## src/rtl/ahb_apb_multi_bridge.sv

```systemverilog
// rtl/ahb_apb_multi_bridge.sv - AHB to multi-slave APB bridge with error and timeout handling
module ahb_apb_multi_bridge #(
    parameter int ADDR_WIDTH      = 32,
    parameter int DATA_WIDTH      = 32,
    parameter int NUM_SLAVES      = 4,
    parameter int SLAVE_ADDR_BITS = 12,
    parameter int TIMEOUT_CYCLES  = 256
) (
    input  logic                             HCLK,
    input  logic                             HRESETn,
    input  logic                             HSEL,
    input  logic [ADDR_WIDTH-1:0]            HADDR,
    input  logic [1:0]                       HTRANS,
    input  logic                             HWRITE,
    input  logic                             HREADY,
    input  logic [DATA_WIDTH-1:0]            HWDATA,
    output logic [DATA_WIDTH-1:0]            HRDATA,
    output logic [1:0]                       HRESP,
    output logic                             HREADYOUT,
    output logic [NUM_SLAVES-1:0]            PSEL,
    output logic                             PENABLE,
    output logic [ADDR_WIDTH-1:0]            PADDR,
    output logic                             PWRITE,
    output logic [DATA_WIDTH-1:0]            PWDATA,
    input  logic [NUM_SLAVES*DATA_WIDTH-1:0] PRDATA,
    input  logic [NUM_SLAVES-1:0]            PREADY,
    input  logic [NUM_SLAVES-1:0]            PSLVERR
);
    localparam int IDXW = ADDR_WIDTH - SLAVE_ADDR_BITS;
    localparam int IW   = (NUM_SLAVES > 1) ? $clog2(NUM_SLAVES) : 1;
    localparam int CW   = (TIMEOUT_CYCLES > 0) ? $clog2(TIMEOUT_CYCLES + 1) : 1;
    localparam logic [CW-1:0] TO_VAL = CW'(TIMEOUT_CYCLES);

    localparam logic [2:0] ST_IDLE   = 3'd0;
    localparam logic [2:0] ST_WLATCH = 3'd1;
    localparam logic [2:0] ST_SETUP  = 3'd2;
    localparam logic [2:0] ST_ACCESS = 3'd3;
    localparam logic [2:0] ST_ERR1   = 3'd4;
    localparam logic [2:0] ST_ERR2   = 3'd5;

    logic [2:0]            state_q, state_d;
    logic [ADDR_WIDTH-1:0] addr_q, addr_d;
    logic                  write_q, write_d;
    logic [IW-1:0]         idx_q, idx_d;
    logic [DATA_WIDTH-1:0] pwdata_q, pwdata_d;
    logic [CW-1:0]         cnt_q, cnt_d;

    logic [IDXW-1:0]       raw_idx;
    logic                  accept;
    logic                  take;
    logic                  sel_ready;
    logic                  sel_err;
    logic [DATA_WIDTH-1:0] sel_rdata;
    logic                  done;
    logic [CW-1:0]         cnt_inc;

    always_comb begin
        raw_idx   = HADDR[ADDR_WIDTH-1:SLAVE_ADDR_BITS];
        accept    = HSEL & HREADY & ((HTRANS == 2'b10) | (HTRANS == 2'b11));
        sel_ready = 1'b0;
        sel_err   = 1'b0;
        sel_rdata = '0;
        for (int i = 0; i < NUM_SLAVES; i++) begin
            if (idx_q == IW'(i)) begin
                sel_ready = PREADY[i];
                sel_err   = PSLVERR[i];
                sel_rdata = PRDATA[i*DATA_WIDTH +: DATA_WIDTH];
            end
        end
        done    = (state_q == ST_ACCESS) & sel_ready & ~sel_err;
        cnt_inc = cnt_q + CW'(1);
    end

    always_comb begin
        state_d  = state_q;
        addr_d   = addr_q;
        write_d  = write_q;
        idx_d    = idx_q;
        pwdata_d = pwdata_q;
        cnt_d    = cnt_q;
        take     = 1'b0;
        case (state_q)
            ST_IDLE:   take = accept;
            ST_WLATCH: begin
                // AHB write data arrives one cycle after the address phase
                pwdata_d = HWDATA;
                state_d  = ST_SETUP;
            end
            ST_SETUP:  state_d = ST_ACCESS;
            ST_ACCESS: begin
                if (sel_ready) begin
                    if (sel_err) begin
                        state_d = ST_ERR1;
                    end else begin
                        state_d = ST_IDLE;
                        take    = accept;
                    end
                end else begin
                    if (cnt_q != '1) begin
                        cnt_d = cnt_inc;
                    end
                    if ((TIMEOUT_CYCLES > 0) && (cnt_inc == TO_VAL)) begin
                        state_d = ST_ERR1;
                    end
                end
            end
            ST_ERR1:   state_d = ST_ERR2;
            ST_ERR2: begin
                state_d = ST_IDLE;
                take    = accept;
            end
            default:   state_d = ST_IDLE;
        endcase
        if (take) begin
            addr_d  = HADDR;
            write_d = HWRITE;
            idx_d   = raw_idx[IW-1:0];
            if (raw_idx >= IDXW'(NUM_SLAVES)) begin
                state_d = ST_ERR1;
            end else if (HWRITE) begin
                state_d = ST_WLATCH;
            end else begin
                state_d = ST_SETUP;
            end
        end
        if (state_d == ST_SETUP) begin
            cnt_d = '0;
        end
    end

    always_ff @(posedge HCLK) begin
        if (!HRESETn) begin
            state_q  <= ST_IDLE;
            addr_q   <= '0;
            write_q  <= 1'b0;
            idx_q    <= '0;
            pwdata_q <= '0;
            cnt_q    <= '0;
        end else begin
            state_q  <= state_d;
            addr_q   <= addr_d;
            write_q  <= write_d;
            idx_q    <= idx_d;
            pwdata_q <= pwdata_d;
            cnt_q    <= cnt_d;
        end
    end

    always_comb begin
        PSEL = '0;
        for (int i = 0; i < NUM_SLAVES; i++) begin
            PSEL[i] = ((state_q == ST_SETUP) || (state_q == ST_ACCESS)) && (idx_q == IW'(i));
        end
        PENABLE = (state_q == ST_ACCESS);
        PADDR   = addr_q;
        PWRITE  = write_q;
        PWDATA  = pwdata_q;
        case (state_q)
            ST_IDLE, ST_ERR2: HREADYOUT = 1'b1;
            ST_ACCESS:        HREADYOUT = done;
            default:          HREADYOUT = 1'b0;
        endcase
        HRESP  = ((state_q == ST_ERR1) || (state_q == ST_ERR2)) ? 2'b01 : 2'b00;
        HRDATA = (done && !write_q) ? sel_rdata : '0;
    end
endmodule

```

## config.mk

```make
export PLATFORM = asap7
export DESIGN_NAME = ahb_apb_multi_bridge
export DESIGN_NICKNAME = d
export VERILOG_FILES = /design/src/rtl/ahb_apb_multi_bridge.sv
export SDC_FILE = /design/constraint.sdc
export NUM_CORES = 1
export LEC_CHECK = 0
export BUFFER_PORTS_ARGS = -buffer_cell BUFx2_ASAP7_75t_R
export CORE_MARGIN = 1
export CORE_UTILIZATION = 47
export CORNER = TC
export DETAILED_ROUTE_END_ITERATION = 6
export MAX_ROUTING_LAYER = M5
export PLACE_DENSITY_LB_ADDON = 0.2
export SLEW_MARGIN = 20
export SYNTH_ARGS = -nofsm -noshare
export SYNTH_HDL_FRONTEND = slang
export SYNTH_SLANG_ARGS = --single-unit
```

## constraint.sdc

```tcl
# times in ps, capacitances in fF
create_clock -name HCLK -period 427 [get_ports HCLK]
set_input_delay 0 -clock HCLK [delete_from_list [all_inputs] [get_ports HCLK]]
set_output_delay 0 -clock HCLK [all_outputs]
set_load 5 [all_outputs]
```

Yosys cells after proc, flatten, opt, wreduce, memory -nomap -nowiden
Index checks and enable logic that the tools add are counted.
{"block": "word_totals", "reg_bits": 79, "inputBits": 207, "out_inout_bits": 105}
{"block": "classes", "addsub": 1, "order_cmp": 1, "eq_ne": 13, "n_mux": 25, "bitwise": 8, "n_reduce_logical": 13}
{"cell": "2-to-1 mux 32 bit", "count": 5}
{"cell": ">= comparator 20 x 3 -> 1 bit (second input constant)", "count": 1}
{"cell": "2-to-1 mux 3 bit", "count": 5}
{"cell": "case mux 3 bit (5 select lines)", "count": 1}
{"cell": "2-to-1 mux 1 bit", "count": 11}
{"cell": "adder 9 x 1 -> 9 bit (second input constant)", "count": 1}
{"cell": "== test 3 x 2 -> 1 bit (second input constant)", "count": 3}
{"cell": "== test 9 bit (second input constant)", "count": 1}
{"cell": "!= test 9 bit (second input constant)", "count": 1}
{"cell": "== test 2 bit (second input constant)", "count": 4}
{"cell": "== test 3 bit (second input constant)", "count": 2}
{"cell": "logical AND 1 bit", "count": 5}
{"cell": "bitwise AND 1 bit", "count": 4}
{"cell": "case mux 1 bit (2 select lines)", "count": 2}
{"cell": "OR reduction 2 bit", "count": 2}
{"cell": "== test 3 x 1 -> 1 bit (second input constant)", "count": 1}
{"cell": "zero test 3 bit", "count": 1}
{"cell": "NOT 1 bit", "count": 3}
{"cell": "AND reduction 3 bit", "count": 1}
{"cell": "== test 2 x 1 -> 1 bit (second input constant)", "count": 1}
{"cell": "zero test 2 bit", "count": 1}
{"cell": "logical OR 1 bit", "count": 2}
{"cell": "2-to-1 mux 2 bit", "count": 1}
{"cell": "zero test 1 bit", "count": 1}
{"cell": "OR 1 bit", "count": 1}

Logic depth before layout (Yosys ltp)
Gate-level depths: netlist of run 1.
{"block": "depth", "word_depth": 11, "ltp_mapped": 8}

Worst setup path after synthesis of run 1
Ideal clock, no wire load.
{"block": "synth_timing", "kind": "register -> register", "startpoint": "reg PADDR[13] (netlist name)", "endpoint": "reg addr_q[0] (netlist: PADDR[0])", "t_arrival_ps": 291.8, "path_slack_ps": 115.1, "path_stages_with_launch": 9, "n_path_buf": 3, "synth_period_minus_slack_ps": 311.9, "path_cell_list": "DFFHQNx1 > BUFx4f > NAND2x1 > OA211x2 > OA221x2 > AOI21x1 > BUFx4f > BUFx3 > OA211x2"}
{"element": "end signal: assignment", "line": "141", "source": "addr_q <= addr_d;"}
{"element": "end: declaration", "line": "42", "source": "logic [ADDR_WIDTH-1:0] addr_q, addr_d;"}

==> flow_metrics.tcl, run 1 <==
set metrics [dict create \
    clockBufferDepth 2 \
    wl_um 2240 \
    seq_area_frac_synth_pct 32.2 \
    status "completed" \
    synth_nets 821 \
    routabilityCongestion 0.691 \
    grt_pass1_wl_um 3370 \
    peakVddDrop_uv 2570 \
    syn-mean-instance-area_um2 0.114 \
    n_fill_cell 747 \
    yosys.area.top_type "DFFHQNx1" \
    synthTopCellsByCount "103 x OA211x2, 82 x INVx1, 77 x DFFHQNx1, 71 x AND2x2, 69 x AO21x1" \
    hold_viol_final 0 \
    drc 0 \
    skew_ps 4.28 \
    cts_tree "built" \
    startpoint_type "flip-flop" \
    core_area_um2 144 \
    yosys.cell_types.count 29 \
    die_w_um 14.2 \
    p_per_area_mw_per_mm2 5610 \
    clock-root-buffer "BUFx4" \
    synthFlopType "DFFHQNx1" \
    drt-vias-per-instance 6.53 \
    max_freq_mhz 2370 \
    grt_max_degree 68 \
    first_pass_iters 4 \
    die_h_um 14.2 \
    n_antenna_cell 0 \
    ios 312 \
    track_usage_pct 16.9 \
    path_class "flip-flop to output pin" \
    crit_arrival_ps 421 \
    worst_slew_pin_slew_ps 152 \
    path_clk_slew_ps 27 \
    grt_overflow 0 \
    slew_viol_final 0 \
    hold_path_class "input port to flip-flop" \
    syn_area_um2 69.8 \
    syn2layout_area_growth_pct 49.0 \
    ys_warn_count 1 \
    synth_seq_cells 77 \
    die_area_um2 201 \
    synth.most_common_cell "OA211x2" \
    cp_max_fo 36 \
    fin_crit_sh_pct 98.7 \
    drtAntennaViolNets 0 \
    synthDominantCellAreaShare_pct 32.2 \
    postSynthCellCount 614 \
    ctsHtreeMaxLevel 3 \
    power_leakage_nw 105 \
    async_flop_share_pct 0 \
    clock_latency_ps 63 \
    rows 44 \
    start_util_pct 48.4 \
    drtIter0Drc 241 \
    cts.sinks 77 \
    slew_headroom_pct 52.6 \
    setup_tns_ps 0 \
    finalCriticalPeriod_ps 421 \
    grt_pass1_vias 7077 \
    worstPathRequired_ps 427 \
    place_hpwl_um 1580 \
    ys_top_cells_by_area "DFFHQNx1 32%, OA211x2 17%, AND2x2 8.9%" \
    wl_per_cell_um 2.00 \
    final_net_count 1234 \
    vias 7316 \
    critical_path.endpoint_type "output pin" \
    setup_violations 0 \
    p_total_w 0.000584 \
    cts_made_buffers 9 \
    rsz0062_at_grt "false" \
    drive_above_1_share_pct 70.6 \
    port_buffers 309 \
    maxCapViolations 0 \
]
[registers in the layout, indices dropped and copies added (netlist names)]
signal,flops
PWDATA,32
cnt_q,9
PWRITE,1
state_q,3
PADDR,32
[what timing repair did]
| item | in CTS | in global routing |
|---|---|---|
| setup buffers | 0 | 7 |
| setup endpoints to repair | 32 | 32 |
| hold buffers | 118 | 7 |
| hold endpoints to repair | 67 | 7 |
| pin swaps | 0 | 0 |
| gates resized for setup | 1 | 1 |
[logic make-up (layout without fill, tap and decap cells)]
| group | Yosys count | count (layout) | synth area share (%) |
|---|---|---|---|
| flops | 77 | 77 | 32.2 |
| compound gates | 193 | 193 | 29.9 |
| other cells | 1 | 1 | 0.0626 |
| simple gates | 206 | 206 | 26.2 |
| xor+xnor | 5 | 5 | 1.15 |
| buf+inv | 132 | 550 | 10.6 |
[cells in the final DEF (no fill, tap or decap), drive strengths merged]
| cell | synthesis | final |
|---|---|---|
| BUF | 49 | 463 |
| NOR2 | 5 | 5 |
| AOI221 | 1 | 1 |
| XNOR2 | 5 | 5 |
| TIELO | 1 | 1 |
| AOI211 | 2 | 2 |
| OR3 | 4 | 4 |
| OR5 | 2 | 2 |
| OR2 | 65 | 65 |
| OAI22 | 1 | 1 |
| NAND2 | 38 | 38 |
| INV | 83 | 86 |
| AND4 | 2 | 2 |
| AO211 | 1 | 1 |
| OA221 | 1 | 1 |
| AO21 | 69 | 69 |
| AND2 | 71 | 71 |
| OR4 | 6 | 6 |
| NOR3 | 1 | 1 |
| OA21 | 10 | 10 |
| DFFHQN | 77 | 77 |
| AND3 | 12 | 12 |
| CKINVDC | 0 | 1 |
| AOI21 | 2 | 2 |
| AO32 | 1 | 1 |
| OA22 | 2 | 2 |
| OA211 | 103 | 103 |
[worst paths after layout]
path / from / endpoint / slack [ps] / depth (start not counted)
worst max-delay path: PADDR[12] / HRDATA[23] / 6 / 8
worst min-delay path: HADDR[28] / PADDR[28] / 3 / 4
worst max register to register: PADDR[12] / PADDR[13] / 39 / 9
worst min register to register: PWDATA[5] / PWDATA[5] / 75 / 2
[report_power, final]
part / total, W / switching, W / internal (W) / leakage [nW]
Combinational: 0.000192 / 0.0000883 / 0.000104 / 85.9
Clock: 0.000151 / 0.0000824 / 0.0000683 / 2.38
Sequential: 0.000241 / 0.00000783 / 0.000233 / 17.1
[area by class of cell]
| cell class | count | area (µm²) | share of cell area [%] |
|---|---|---|---|
| tie cells | 1 | 0.0437 | 0.0420 |
| well taps | 88 | 2.57 | 2.47 |
| multi-input cells | 404 | 39.9 | 38.4 |
| repair buffers | 451 | 33.2 | 32.0 |
| flip-flops and latches | 77 | 22.5 | 21.6 |
| clock buffers | 12 | 1.44 | 1.39 |
| inverters | 83 | 3.66 | 3.52 |
| clock inverters | 4 | 0.656 | 0.631 |
[per-stage QoR]
stage | setup WS, ps | instance area, µm² | hold slack, ps | cells | util [%]
final | 5.63 | 104 | 2.51 | 1120 | 72.1
after global routing | 3.85 | 104 | 0.392 | 1120 | 72.1
after CTS | 1.91 | 103 | 0.132 | 1106 | 71.3
after detailed placement | 47.0 | 92.2 | 30.3 | 972 | 63.9
after global placement | 51.0 | 92.2 | 30.1 | 972 | 63.9
after floorplan | 115 | 69.8 | 12.4 | 614 | -
[critical path, stage by stage (launching register included)]
cell      delay, ps
DFFHQNx2         74
INVx2            12
BUFx4            46
AO211x2          35
OA221x2          30
AND3x1           20
BUFx3            35
OA211x2          56
BUFx2            29
[metal layers]
metal  wire length, µm  part of all wire (%)  track usage [%]  vias to the layer above
M1                   -                     -                -                     2884
M2                 750                    34             26.6                     3663
M3                1030                    46             25.3                      578
M4                 287                    13             5.73                      191
M5                 175                   7.8             6.00                        0
M6                   0                     0                -                        0
M7                   0                     0                -                        -
Power figures use the tool's default switching activity.
==> run 2, diff against run 1 <==
Settings changed: CORE_UTILIZATION 47 to 44.
==> flow_metrics.tcl, run 2 (synthesis gave the netlist of run 1 again) <==
set metrics [dict create \
    final_common_cell "BUFx2" \
    first_pass_iters 4 \
    worst-path-buf-inv 3 \
    cp_slowest_cell "AND3x2" \
    peakVddDrop_uv 1750 \
    rows 46 \
    cts_setup_buffers 0 \
    n_fill_cell 754 \
    wl_um 2210 \
    die_area_um2 213 \
    status "completed" \
    worstPathCellList "INVx2 > BUFx3 > AO211x2 > OA221x2 > AND3x2 > OA211x2 > BUFx2" \
    setup_ws_ps 31.2 \
    slew_viol_final 0 \
    syn2layout_area_growth_pct 47.9 \
    maxCapViolations 0 \
    drtIter0Drc 243 \
    rsz0062_at_grt "false" \
    cts.sinks 77 \
    min_from "HADDR[29]" \
    max_freq_mhz 2530 \
    grt_pass1_vias 7024 \
    cpPeakStageDelay_ps 65 \
    setup_violations 0 \
    p_seq_share_pct 42.9 \
    ios 312 \
    wl_per_cell_um 1.98 \
    path_class "flip-flop to output pin" \
    instances_no_fill 1119 \
    grt_pass1_wl_um 3360 \
    p_per_area_mw_per_mm2 5430 \
    place_inst 976 \
    worstPathRequired_ps 427 \
    place_hpwl_um 1590 \
    worst_slew_pin_slew_ps 160 \
    die_w_um 14.6 \
    die_h_um 14.6 \
    cp_max_fo 36 \
    n_antenna_cell 0 \
    rr_endpoint "PADDR[25]" \
    reg2reg_depth 9 \
    p_comb_share_pct 34.0 \
    holdPathStages 4 \
    hold_viol_final 0 \
    drive_above_1_share_pct 70.5 \
    detail_route.wirelength.m2_um 757 \
    drc 0 \
    ctsHtreeMaxLevel 3 \
    final_net_count 1230 \
    drtAntennaViolNets 0 \
    slew_headroom_pct 49.9 \
    setup.reg_to_reg.worst_slack_ps 84 \
    grt_max_degree 68 \
    core_area_um2 156 \
    swShare_pct 31.1 \
    power_leakage_nw 104 \
    hold_path_class "input port to flip-flop" \
    grt_overflow 0 \
    cts_made_buffers 9 \
    holdPathEnd "PADDR[29]" \
    path_clk_slew_ps 26 \
    wl_m4_um 279 \
    start_util_pct 44.9 \
    reg2reg_from "PADDR[12]" \
    fin_crit_sh_pct 92.7 \
    vias 7212 \
    crit_arrival_ps 396 \
    cts_tree "built" \
    clock_latency_ps 62 \
    layout_common_cells "438 x BUFx2, 103 x OA211x2, 81 x INVx1" \
    place_ws_ps 55.4 \
    clkPwrFrac_pct 23.1 \
    startpoint_type "flip-flop" \
    critical_path.endpoint_type "output pin" \
    routabilityCongestion 0.648 \
    finalCriticalPeriod_ps 396 \
    p_sw_w 0.000175 \
    critPathTopFamily "compound AO/OA/AOI/OAI gates" \
    p_int_w 0.000386 \
    clock-root-buffer "BUFx4" \
    clockBufferDepth 2 \
    setup_tns_ps 0 \
    drt-vias-per-instance 6.45 \
    track_usage_pct 15.7 \
    port_buffers 309 \
    skew_ps 3.87 \
    wl_m3_um 981 \
]
-- run 2: worst reg2reg max path: cells and delay by family (launching register included) --
kind	cells	stage delay (ps)
compound gates	4	121
simple gates	1	33
buf+inv	4	119
flops	1	62
-- run 2: worst max-delay path by stage --
stage / start / endpoint / slack (ps) / cells after the start
floorplan: PADDR[13] / PADDR[0] / 115 / 8
global placement: PADDR[12] / HRDATA[0] / 70 / 7
detailed placement: PADDR[12] / HRDATA[10] / 55 / 7
CTS: PADDR[12] / HRDATA[10] / 30 / 7
global route: PADDR[12] / HRDATA[23] / 20 / 7
finish: PADDR[12] / HRDATA[23] / 31 / 7
-- run 2: through the flow --
step | hold slack, ps | instance area (µm²) | util, % | total power [W]
2_1_floorplan | 12.4 | 69.8 | - | 0.000366
3_3_place_gp | 30.3 | 92.3 | 59.3 | 0.000417
3_5_place_dp | 30.6 | 92.3 | 59.3 | 0.000419
4_1_cts | 0.0458 | 103 | 66.0 | 0.000558
6_report | 3.22 | 103 | 66.4 | 0.000561
5_1_grt | 0.606 | 103 | 66.4 | 0.000577
-- run 2: power by group through the flow --
stage                     sequential (W)  combinational (W)  clock, W
after floorplan                 0.000249           0.000118         0
after global placement          0.000250           0.000167         0
after detailed placement        0.000250           0.000169         0
after CTS                       0.000241           0.000188  0.000129
after global routing            0.000241           0.000199  0.000137
final                           0.000241           0.000191  0.000130
-- run 2: repair_timing --
item | 4_1_cts | 5_1_grt
hold buffers | 119 | 9
endpoints found under the setup margin | 32 | 0
hold endpoints to repair | 67 | 9
gates resized for setup | 1 | 0
-- run 2: layout make-up --
class / instances / area [µm²] / area share (%)
flip-flops and latches: 77 / 22.5 / 21.7
clock inverters: 4 / 0.598 / 0.579
repair buffers: 447 / 32.8 / 31.7
well taps: 92 / 2.68 / 2.60
multi-input cells: 404 / 40.0 / 38.7
tie cells: 1 / 0.0437 / 0.0423
clock buffers: 11 / 1.11 / 1.07
inverters: 83 / 3.66 / 3.54
-- run 2: routing by layer --
metal	global-route usage [%]	share of wire, %	vias up
M5	6.59	8.7	0
M1	-	-	2875
M2	25.2	34	3606
M6	-	0	0
M7	-	0	-
M3	22.7	44	553
M4	5.01	13	178
==> run 3, diff against run 2 <==
Settings changed: ABC_AREA set to 1.
==> flow_metrics.tcl, run 3 <==
set metrics [dict create \
    status "completed" \
    seq_area_frac_synth_pct 32.3 \
    async_flop_share_pct 0 \
    cp.depth 9 \
    worst-path-buf-inv 3 \
    final_common_cell "BUFx2" \
    cp_max_fo 32 \
    synth.most_common_cell "INVx1" \
    p_int_w 0.000386 \
    placed_area_um2 91.6 \
    drc 0 \
    rsz0062_at_grt "false" \
    ios 312 \
    rows 46 \
    holdPathStages 5 \
    crit_arrival_ps 407 \
    wl_per_cell_um 2.05 \
    port_buffers 309 \
    first_pass_iters 6 \
    start_util_pct 44.7 \
    p_sw_w 0.000184 \
    cts.sinks 77 \
    die_h_um 14.6 \
    detail_route.wirelength.m2_um 711 \
    drtAntennaViolNets 0 \
    path_class "flip-flop to output pin" \
    wl_m3_um 1060 \
    slew_headroom_pct 51.6 \
    setup.reg_to_reg.worst_slack_ps 40 \
    rr_endpoint "PADDR[22]" \
    max_freq_mhz 2460 \
    cts_tree "built" \
    critical_path.endpoint_type "output pin" \
    n_fill_cell 773 \
    p_per_area_mw_per_mm2 5410 \
    fin_area_um2 105 \
    syn-mean-instance-area_um2 0.124 \
    fin_crit_sh_pct 95.4 \
    cpPeakStageDelay_ps 79 \
    clock_latency_ps 65 \
    cts_made_buffers 9 \
    ys_warn_count 1 \
    startpoint "PADDR[13]" \
    drive_above_1_share_pct 58.0 \
    worstPathRequired_ps 427 \
    p_seq_share_pct 42.6 \
    clock-root-buffer "BUFx4" \
    core_area_um2 156 \
    setup_tns_ps 0 \
    vias 7281 \
    drt-vias-per-instance 6.56 \
    hold_viol_final 0 \
    grt_overflow 0 \
    reg2reg_from "PADDR[12]" \
    ys_top_cells_by_area "DFFHQNx1 32%, OA211x2 9.7%, AOI21x1 8.2%" \
    synthTopCellsByCount "88 x INVx1, 77 x DFFHQNx1, 58 x OA211x2, 49 x AOI21x1, 42 x OAI21x1" \
    clockBufferDepth 2 \
    n_antenna_cell 0 \
    grt_pass1_wl_um 3470 \
    slew_viol_final 0 \
    die_area_um2 212 \
    wl_m4_um 327 \
    syn_area_um2 69.5 \
    final_net_count 1220 \
    peakVddDrop_uv 2010 \
    setup_violations 0 \
    postSynthCellCount 562 \
    worst_slew_pin_slew_ps 155 \
    drtIter0Drc 215 \
    ctsHtreeMaxLevel 3 \
    startpoint_type "flip-flop" \
    cp_slowest_cell "DFFHQNx2" \
    skew_ps 4.62 \
    synth_seq_cells 77 \
    swShare_pct 32.2 \
    synth_nets 769 \
    worstPathCellList "INVx5 > NOR2x1 > NAND2x1 > OAI21x1 > NAND2x1 > AND3x1 > BUFx3 > OA211x2 > BUFx2" \
    yosys.cell_types.count 34 \
    synthDominantCellAreaShare_pct 32.3 \
    worstSetupEndpoint "HRDATA[14]" \
    grt_max_degree 40 \
    track_usage_pct 16.5 \
    path_clk_slew_ps 25 \
    clkPwrFrac_pct 23.7 \
    syn2layout_area_growth_pct 51.5 \
    die_w_um 14.6 \
    grt_pass1_vias 7157 \
    hold_path_class "input port to flip-flop" \
    wl_um 2280 \
    routabilityCongestion 0.648 \
    critPathTopFamily "buffers and inverters" \
    maxCapViolations 0 \
    synthFlopType "DFFHQNx1" \
    finalCriticalPeriod_ps 407 \
    crit_top_cell "NAND2x1" \
    place_hpwl_um 1640 \
    p_comb_share_pct 33.7 \
    power_leakage_nw 98.8 \
    layout_common_cells "472 x BUFx2, 88 x INVx1, 76 x DFFHQNx1" \
    yosys.area.top_type "DFFHQNx1" \
    reg2reg_depth 11 \
]
-- run 3: cell count changes after synthesis, moves of 7 or more --
cell	delta
AOI21x1	+47
AO21x1	-42
OR3x1	+32
AO221x1	+24
AO22x1	+14
BUFx2	-7
OR2x2	-64
NAND3x1	+8
OA211x2	-45
OAI21x1	+42
NAND2x1	-23
AND2x2	-65
NOR2x1	+24
-- run 3: logic make-up after synthesis --
kind of cell	share of synthesized area [%]
AO/OA/AOI/OAI	37.3
buffers and inverters	12.4
AND/OR/NAND/NOR	17.0
flip-flops	32.3
XOR/XNOR	0.923
other	0.0629
-- run 3: worst min path at each step --
stage,startpoint,end
finish,HWRITE,state_q[1]
global route,HWDATA[26],PWDATA[26]
CTS,HWDATA[18],PWDATA[18]
detailed placement,HADDR[7],PADDR[7]
global placement,HADDR[9],PADDR[9]
floorplan,HADDR[10],PADDR[10]
-- run 3: what timing repair did --
item                       4_1_cts  5_1_grt
gates cloned                     0        0
setup endpoints to repair       32       32
hold endpoints to repair        66       10
gates resized for setup          2        2
hold buffers                   152       10
setup buffers                    0        3
-- run 3: power by group through the flow --
stage	Clock [W]	Sequential (W)	Combinational, W
2_1_floorplan	0	0.000251	0.000111
3_3_place_gp	0	0.000252	0.000161
3_5_place_dp	0	0.000252	0.000163
4_1_cts	0.000136	0.000243	0.000188
5_1_grt	0.000143	0.000244	0.000200
6_report	0.000135	0.000243	0.000192
-- run 3: final cells by class --
class | instances | area (µm²) | share of cell area [%]
clock inverters | 2 | 0.175 | 0.166
flip-flops and latches | 77 | 22.5 | 21.3
multi-input cells | 344 | 38.4 | 36.4
inverters | 93 | 4.21 | 4.00
tie cells | 1 | 0.0437 | 0.0415
repair buffers | 487 | 35.9 | 34.1
well taps | 92 | 2.68 | 2.55
clock buffers | 14 | 1.46 | 1.38
-- run 3: layer usage --
| layer | track usage (%) | vias up | share of wire, % |
|---|---|---|---|
| M7 | - | - | 0 |
| M6 | - | 0 | 0 |
| M5 | 5.40 | 0 | 8.0 |
| M4 | 6.13 | 188 | 14 |
| M3 | 25.4 | 626 | 46 |
| M2 | 25.0 | 3612 | 31 |
| M1 | - | 2855 | - |
-- run 3: metrics by stage --
stage,cells,total power (W),hold slack (ps),setup slack [ps],utilization (%)
finish,1110,0.000570,2.85,19.8,67.7
global route,1110,0.000586,0.109,4.40,67.7
CTS,1097,0.000567,0.0173,3.75,67.0
detailed placement,929,0.000415,26.9,28.4,58.8
global placement,929,0.000413,25.9,36.0,58.8
floorplan,562,0.000362,6.68,110,-
-- run 3: tightest hold or removal path: stages --
cell	delay, ps
BUFx2	14
BUFx2	20
NOR2x1	16
NAND3x2	21
AOI21x1	10
